[src/rtl/spi_master_ctrl.sv]
// SPI initiator: shifts {cmd, cmd_data} out on SS_n/MOSI MSB first, one bit per clk; read-data frames capture 8 MISO bits.
// Latency: SS_n falls the clk after accept (one more with SPI_MASTER_CMD_FIFO_EN); rd_valid pulses in the first gap cycle.
// Backpressure: cmd_ready low for the whole frame and gap; SPI_MASTER_CMD_FIFO_EN adds a 2-deep queue with ready = !full.
module spi_master_ctrl #(
    parameter int RD_LATENCY = 2,
    parameter int GAP_CYCLES = 1
) (
    input  logic       clk,
    input  logic       rst,
    input  logic       cmd_valid,
    output logic       cmd_ready,
    input  logic [1:0] cmd,
    input  logic [7:0] cmd_data,
    output logic [7:0] rd_data,
    output logic       rd_valid,
    output logic       busy,
    output logic       SS_n,
    output logic       MOSI,
    input  logic       MISO
);

    typedef enum logic [2:0] {
        IDLE, LEAD, ROUTE, SHIFT, TAIL, WAIT_RD, CAPTURE, GAP
    } state_t;

    localparam logic [3:0] RD_LAST  = 4'(RD_LATENCY - 1);
    localparam logic [3:0] GAP_LAST = 4'(GAP_CYCLES - 1);

    state_t     state, state_nxt;
    logic [3:0] cnt;
    logic [9:0] sreg;
    logic       is_rd;
    logic [6:0] rd_shift;
    logic       ss_n_nxt, mosi_nxt;
    logic       start;
    logic [9:0] start_word;

`ifdef SPI_MASTER_CMD_FIFO_EN
    logic [9:0] fifo_mem [2];
    logic       wr_ptr, rd_ptr;
    logic [1:0] fifo_cnt;
    logic       push;

    assign cmd_ready  = (fifo_cnt != 2'd2) && !rst;
    assign push       = cmd_valid && cmd_ready;
    // Pop straight out of the last gap cycle so queued frames keep the minimum gap.
    assign start      = (fifo_cnt != 2'd0) &&
                        ((state == IDLE) || ((state == GAP) && (cnt == GAP_LAST)));
    assign start_word = fifo_mem[rd_ptr];
    assign busy       = (state != IDLE) || (fifo_cnt != 2'd0);

    always_ff @(posedge clk) begin
        if (rst) begin
            wr_ptr   <= 1'b0;
            rd_ptr   <= 1'b0;
            fifo_cnt <= 2'd0;
        end else begin
            if (push) begin
                fifo_mem[wr_ptr] <= {cmd, cmd_data};
                wr_ptr           <= ~wr_ptr;
            end
            if (start) begin
                rd_ptr <= ~rd_ptr;
            end
            fifo_cnt <= fifo_cnt + {1'b0, push} - {1'b0, start};
        end
    end
`else
    assign cmd_ready  = (state == IDLE) && !rst;
    assign start      = cmd_valid && cmd_ready;
    assign start_word = {cmd, cmd_data};
    assign busy       = (state != IDLE);
`endif

    always_comb begin
        state_nxt = state;
        case (state)
            IDLE:    if (start) state_nxt = LEAD;
            LEAD:    state_nxt = ROUTE;
            ROUTE:   state_nxt = SHIFT;
            SHIFT:   if (cnt == 4'd9) state_nxt = is_rd ? WAIT_RD : TAIL;
            TAIL:    state_nxt = GAP;
            WAIT_RD: if (cnt == RD_LAST) state_nxt = CAPTURE;
            CAPTURE: if (cnt == 4'd7) state_nxt = GAP;
            GAP:     if (cnt == GAP_LAST) state_nxt = start ? LEAD : IDLE;
            default: state_nxt = IDLE;
        endcase
    end

    // Pins are registered from the next state so they only move on rising edges.
    always_comb begin
        ss_n_nxt = (state_nxt == IDLE) || (state_nxt == GAP);
        mosi_nxt = 1'b0;
        case (state_nxt)
            ROUTE:   mosi_nxt = sreg[9];
            SHIFT:   mosi_nxt = (state == SHIFT) ? sreg[8] : sreg[9];
            default: mosi_nxt = 1'b0;
        endcase
    end

    always_ff @(posedge clk) begin
        if (rst) begin
            state    <= IDLE;
            cnt      <= 4'd0;
            sreg     <= 10'd0;
            is_rd    <= 1'b0;
            rd_shift <= 7'd0;
            rd_data  <= 8'h00;
            rd_valid <= 1'b0;
            SS_n     <= 1'b1;
            MOSI     <= 1'b0;
        end else begin
            state    <= state_nxt;
            SS_n     <= ss_n_nxt;
            MOSI     <= mosi_nxt;
            rd_valid <= 1'b0;
            if ((state_nxt != state) || (state == IDLE)) begin
                cnt <= 4'd0;
            end else begin
                cnt <= cnt + 4'd1;
            end
            if (start) begin
                sreg  <= start_word;
                is_rd <= (start_word[9:8] == 2'b11);
            end else if (state == SHIFT) begin
                sreg <= {sreg[8:0], 1'b0};
            end
            if (state == CAPTURE) begin
                rd_shift <= {rd_shift[5:0], MISO};
                if (cnt == 4'd7) begin
                    rd_data  <= {rd_shift, MISO};
                    rd_valid <= 1'b1;
                end
            end
        end
    end

endmodule

[config.mk]
export PLATFORM = asap7
export DESIGN_NAME = spi_master_ctrl
export DESIGN_NICKNAME = d
export VERILOG_FILES = /design/src/rtl/spi_master_ctrl.sv
export SDC_FILE = /design/constraint.sdc
export NUM_CORES = 1
export LEC_CHECK = 0
export BUFFER_PORTS_ARGS = -buffer_cell BUFx2_ASAP7_75t_R
export CAP_MARGIN = 20
export CORE_UTILIZATION = 62
export CORNER = BC
export DETAILED_ROUTE_END_ITERATION = 16
export PLACE_DENSITY = 0.89
export SLEW_MARGIN = 5
export SYNTH_ARGS = -nofsm -noshare
export SYNTH_HDL_FRONTEND = slang
export SYNTH_SLANG_ARGS = --single-unit
[constraint.sdc]
# times in ps, capacitances in fF
create_clock -name clk -period 495 [get_ports clk]
set_input_delay 123.75 -clock clk [delete_from_list [all_inputs] [get_ports clk]]
set_output_delay 123.75 -clock clk [all_outputs]
set_load 5 [all_outputs]
==> results of run 1 <==
## cell families (layout without fill, tap and decap cells)
group                     after synthesis  count (layout)  share of synthesized area (%)
and+or+nand+nor                        77              77                           29.9
AOI/OAI and AO/OA                      43              43                           18.3
buffers and inverters                  41              64                           9.39
xor gates and xnor gates                3               3                           1.91
DFF                                    36              36                           40.5
## power groups by stage
stage / registers (W) / clock network, W / logic [W]
after floorplan: 0.000120 / 0 / 0.0000281
after global placement: 0.000122 / 0 / 0.0000298
after detailed placement: 0.000122 / 0 / 0.0000305
after CTS: 0.000118 / 0.0000829 / 0.0000307
after global routing: 0.000118 / 0.0000866 / 0.0000319
final: 0.000118 / 0.0000826 / 0.0000308
## state kept, by name, indices dropped and copies added (netlist names)
register,count
sreg,10
rd_data,8
rd_shift,7
cnt,4
state,3
MOSI,1
SS_n,1
is_rd,1
rd_valid,1
## worst min-delay path: cells and delay by family, from the launching register on
| family | cells | cell delay, ps |
|---|---|---|
| AO/OA/AOI/OAI | 1 | 6 |
| flip-flops | 1 | 40 |
| AND/OR/NAND/NOR | 1 | 13 |
## metrics by stage
stage / instances / hold slack (ps)
5_1_grt: 269 / 47.5
3_3_place_gp: 261 / 45.0
6_report: 269 / 46.0
3_5_place_dp: 261 / 45.3
2_1_floorplan: 200 / 43.4
4_1_cts: 269 / 46.3
## layout by cell type (no fill, tap or decap), types with 2 or more instances in the layout
cell type and n:
AND4x1 3, OA211x2 21, AO21x1 10, DFFHQNx1 36, AND2x2 12, INVx1 27
OR3x1 12, AND3x1 5, AOI21x1 3, AND4x2 4, NOR2x1 7, OA21x2 4
BUFx12 2, BUFx2 31, AOI22x1 3, AND5x2 4, NAND2x1 27
## worst max path at each step
stage               slack [ps]  depth (start not counted)   endpoint  from
floorplan                  181                          3  cmd_ready   rst
global placement           164                          4  cmd_ready   rst
detailed placement         161                          4  cmd_ready   rst
CTS                        161                          4  cmd_ready   rst
global route               158                          4  cmd_ready   rst
finish                     160                          4  cmd_ready   rst
## final cells by class
| class | instances | area, um2 | share of cell area, % |
|---|---|---|---|
| clock buffers | 8 | 0.948 | 3.25 |
| inverters | 29 | 1.36 | 4.65 |
| multi-input cells | 123 | 13.0 | 44.6 |
| flip-flops and latches | 36 | 10.5 | 36.0 |
| well taps | 46 | 1.34 | 4.60 |
| repair buffers | 27 | 1.98 | 6.81 |
## per-layer routing
layer	vias to the layer above	track usage (%)	wire, um
M2	953	16.8	158
M6	0	0	0
M7	-	0	0
M1	717	-	-
M4	19	2.94	38
M5	0	2.84	16
M3	93	16.4	211
==> flow_summary.toml, run 1 <==
[routing]
dr.pass1.iters = 2
drt_wl_total_um = 425
dr.first_iter.drc_count = 28
drc = 0
viasPerCell = 6.62
vias = 1782
ant_nets = 0
wire_per_inst_um = 1.58

[final_layout]
final_cell_area_um2 = 29.1
synthToLayoutAreaGrowth_pct = 12.3
drive_gt1_share_pct = 38.1
final_util_pct = 73.0
n_antenna_cell = 0
fin_nets = 236
fill_cells = 200

[logic_synthesis]
synth_top_area_share_pct = 40.5
yosysWarnings = 1
synth_area_per_cell_um2 = 0.130
syn_area_um2 = 25.9
ys.flop_type = "DFFHQNx1"
syn-num-nets = 214
synth.most_common_cell = "DFFHQNx1"
synth.area.top_cells = "DFFHQNx1, OA211x2, NAND2x1"
synth_commonest_cells = "DFFHQNx1, INVx1, NAND2x1, OA211x2"
seq_area_frac_synth_pct = 40.5
synthCells = 200
ys_async_sr_fraction_pct = 0
ys_ff_latch = 36
yosys.area.top_type = "DFFHQNx1"
yosysUniqueCellTypes = 28

[sta]
drv_slew = 0
slew_headroom_pct = 75.6
setup_tns_ps = 0
hold_violations = 0
worst_slew_pin_slew_ps = 78.2
layout_setup_ws_ps = 160
skew_ps = 3.38
rsz0062_at_grt = "no"
setup_viol = 0
max_freq_ghz = 2.98
fin_crit_ps = 335
finalCritPeriodShare_pct = 67.7

[power]
swShare_pct = 24.7
clock_power_share_pct = 35.7
p_seq_share_pct = 50.9
powerDensity_nw_per_um2 = 7930
power_w = 0.000231
p_sw_w = 0.0000570
ir_worst_vdd_v = 0.00249
p_int_w = 0.000174
p_leak_nw = 19.2
combPwrFrac_pct = 13.3

[die]
die_area_um2 = 71.7
initial_core_util_pct = 65.0
rows = 23
ios = 27
coreArea_um2 = 39.9
dieHeight_um = 8.47
die_w_um = 8.47

[clocking]
cts-resized-gates = 0
cts_sinks = 36
h-tree-depth = 2
cts_tree = "done"
root_buffer = "BUFx2"
clockBufferDepth = 2
insertion_delay_ps = 38
cts_buffers = 5
cts_hold_buf = 0
path_clk_slew_ps = 26
cts_setup_buffers = 0

[grt]
grt_pass1_vias = 1732
grt_overflow = 0
grt_first_pass_wirelength_um = 710
grt_usage_pct = 7.98
grt_max_degree = 31

[hold_path]
whs_endpoint = "sreg[2]$_SDFFE_PP0P_"
worstHoldPathType = "flip-flop to flip-flop"
worstHoldStart = "sreg[2]$_SDFFE_PP0P_"
hold_depth = 2

[setup_path]
cp_slowest_cell = "AND4x2"
crit_buf_inv = 3
end_kind = "output port"
cp-start-kind = "primary input"
r2r_end = "cnt[2]$_SDFF_PP0_"
max_stage_delay_ps = 31
r2r_cells = 6
worstPathMaxFanout = 7
r2r_slack_ps = 251
path_cells = "BUFx2 -> INVx1 -> AND4x2 -> BUFx2"
cpMostUsedCell = "BUFx2"
path_delay_family = "buffers and inverters"
worstPathArrival_ps = 211
critical_path_required_ps = 371
r2r-start = "state[0]$_SDFF_PP0_"
crit_type = "primary input to output port"

[placed_design]
portBuffers = 26
dp_slack_ps = 161
place_area_um2 = 28.2
gp_congestion = 0.516
dp_hpwl_um = 321

[run_status]
status = "finished clean"

[run]
cap_violations = 0
(Power assumes the default switching activity.)
==> inputs of run 2 (changes only) <==
--- a/config.mk
+++ b/config.mk
@@ -5,12 +5,13 @@
 export SDC_FILE = /design/constraint.sdc
 export NUM_CORES = 1
 export LEC_CHECK = 0
+export ABC_AREA = 1
 export BUFFER_PORTS_ARGS = -buffer_cell BUFx2_ASAP7_75t_R
 export CAP_MARGIN = 20
-export CORE_UTILIZATION = 62
+export CORE_UTILIZATION = 58
 export CORNER = BC
 export DETAILED_ROUTE_END_ITERATION = 16
-export PLACE_DENSITY = 0.89
+export PLACE_DENSITY = 0.84
 export SLEW_MARGIN = 5
 export SYNTH_ARGS = -nofsm -noshare
 export SYNTH_HDL_FRONTEND = slang
==> constraint.sdc (replaced) <==
# times in ps, capacitances in fF
create_clock -name clk -period 320 [get_ports clk]
set_input_delay 80 -clock clk [delete_from_list [all_inputs] [get_ports clk]]
set_output_delay 80 -clock clk [all_outputs]
set_load 5 [all_outputs]
==> run 2 against run 1 <==
Worst hold slack worse by 7.4 ps. Critical path depth fell by 1. Sequential power up 54%. First-iteration DRC count decreased by 21%. Synthesized cell count is 13% higher. Flip-flop and latch count unchanged. Power grew 62%. Clock-buffer cell count unchanged. Clock power up 59%.
==> flow_summary.toml, run 2 <==
[run_status]
status = "finished clean"

[die]
initial_core_util_pct = 61.5
die_area_um2 = 82.6
coreArea_um2 = 47.4
dieHeight_um = 9.09
die_w_um = 9.09
ios = 27
rows = 25

[clocking]
path_clk_slew_ps = 24
insertion_delay_ps = 39
cts_buffers = 5
cts_tree = "done"
h-tree-depth = 2
cts_hold_buf = 0
root_buffer = "BUFx2"
cts-resized-gates = 0
cts_setup_buffers = 0
cts_sinks = 36
clockBufferDepth = 2

[logic_synthesis]
ys.flop_type = "DFFHQNx1"
syn-num-nets = 239
synth_area_per_cell_um2 = 0.130
yosysWarnings = 1
ys_async_sr_fraction_pct = 0
synth.most_common_cell = "DFFHQNx1"
yosysUniqueCellTypes = 33
synth_commonest_cells = "DFFHQNx1, INVx1, NAND2x1, NOR2x1, AOI21x1"
syn_area_um2 = 29.2
ys_ff_latch = 36
synthAdderAreaFrac_pct = 0
synth.area.top_cells = "DFFHQNx1, NAND2x1, INVx1"
seq_area_frac_synth_pct = 36.0
synth_comb_area_leader = "simple AND/OR/NAND/NOR gates"
synth-compound-area-share_pct = 23.3
synth_simple_gate_area_share_pct = 28.4
yosys.area.top_type = "DFFHQNx1"
synthCells = 225
synthXorXnorAreaFrac_pct = 0.550
synth_top_area_share_pct = 36.0

[hold_path]
whs_endpoint = "rd_shift[6]$_SDFFE_PP0P_"
worstHoldStart = "rd_shift[6]$_SDFFE_PP0P_"
worstHoldPathType = "flip-flop to flip-flop"
hold_depth = 1

[setup_path]
crit_type = "flip-flop to output port"
r2r-start = "state[2]$_SDFF_PP0_"
r2r_cells = 8
path_cells = "AND3x4 -> AND2x4 -> BUFx2"
path_delay_family = "flip-flops"
worstSetupStartpoint = "state[2]$_SDFF_PP0_"
worstPathMaxFanout = 10
cp-start-kind = "flip-flop"
critical_path_required_ps = 240
cp_slowest_cell = "DFFHQNx1"
r2r_slack_ps = 72
worstPathArrival_ps = 196
crit_buf_inv = 1
r2r_end = "cnt[2]$_SDFF_PP0_"
end_kind = "output port"
max_stage_delay_ps = 73

[placed_design]
gp_congestion = 0.520
portBuffers = 26
dp_hpwl_um = 364

[sta]
rsz0062_at_grt = "no"
skew_ps = 3.62
max_freq_ghz = 3.62
finalCritPeriodShare_pct = 86.2
hold_violations = 0
setup_viol = 0
drv_slew = 0
worst_slew_pin_slew_ps = 84.9
setup_tns_ps = 0
slew_headroom_pct = 73.5
fin_crit_ps = 276

[power]
powerDensity_nw_per_um2 = 11600
ir_worst_vdd_v = 0.00311
p_leak_nw = 20.0
power_w = 0.000375

[final_layout]
largest_reg_flops = 10
fin_nets = 262
top_regs = "sreg x10, rd_data x8, rd_shift x7"
final_cell_mix = "DFFHQNx1, INVx1, BUFx2"
drive_gt1_share_pct = 29.3
n_antenna_cell = 0
synthToLayoutAreaGrowth_pct = 10.4
layout_commonest_cell = "DFFHQNx1"
largest_register = "sreg"

[grt]
grt_overflow = 0
grt_first_pass_wirelength_um = 756
grt_pass1_vias = 1788
grt_usage_pct = 7.41
grt_max_degree = 18

[routing]
dr.first_iter.drc_count = 22
dr_wl_m3_um = 227
drt_wl_total_um = 450
wire_per_inst_um = 1.51
dr.pass1.iters = 3
drc = 0
viasPerCell = 6.25
vias = 1868
wirelength_m2_um = 171
m4WireLength_um = 40
ant_nets = 0

[run]
cap_violations = 0
## run 2: cell types whose count changed after synthesis, sizes merged, moves of 5 or more
cell   delta
AND5      -5
NOR2     +12
AOI21    +10
OR3      -11
INV      +10
NOR3     +10
OA211    -12
OAI21     +6
AND2      -5
AND4      -7
AO32      +7
## run 2: worst max-delay path by stage
| stage | endpoint | slack [ps] | cells past startpoint |
|---|---|---|---|
| 6_report | cmd_ready | 44 | 3 |
| 5_1_grt | cmd_ready | 39 | 3 |
| 4_1_cts | cmd_ready | 45 | 3 |
| 3_5_place_dp | cmd_ready | 55 | 4 |
| 3_3_place_gp | cmd_ready | 55 | 4 |
| 2_1_floorplan | cnt[0]$_SDFF_PP0_ | 115 | 7 |
## run 2: layer usage
layer / GRT usage (%) / up-vias / part of all wire [%]
M7: 0 / - / 0
M6: 0 / 0 / 0
M5: 2.38 / 0 / 2.4
M4: 3.31 / 16 / 8.9
M3: 15.1 / 79 / 50
M2: 15.1 / 990 / 38
M1: - / 783 / -
## run 2: kinds of logic after synthesis
family,count (synthesis)
buffers and inverters,51
XOR/XNOR,1
AO/OA/AOI/OAI,61
flip-flops,36
AND/OR/NAND/NOR,76
## run 2: cell type report
cell class / instances / area (um2)
clock buffer: 8 / 0.991
fill: 262 / 15.2
inverter: 39 / 1.94
multi-input combinational: 138 / 15.2
sequential: 36 / 10.5
tap: 50 / 1.46
timing repair buffer: 28 / 2.07
## run 2: power breakdown
group / switching [W] / internal (W) / leakage (nW) / total [W]
registers: 0.00000595 / 0.000176 / 5.89 / 0.000182
clock network: 0.0000572 / 0.0000738 / 0.805 / 0.000131
logic: 0.0000370 / 0.0000245 / 13.3 / 0.0000615
total: 0.000100 / 0.000274 / 20.0 / 0.000375
## run 2: stage by stage
step	hold slack, ps	setup slack, ps	std cells	util, %	area [um2]
floorplan	36.5	115	225	-	29.2
global route	40.4	39.0	299	67.9	32.2
CTS	38.5	44.9	299	67.9	32.2
global placement	37.4	55.4	291	65.8	31.2
detailed placement	38.0	55.0	291	65.8	31.2
finish	38.6	44.1	299	67.9	32.2
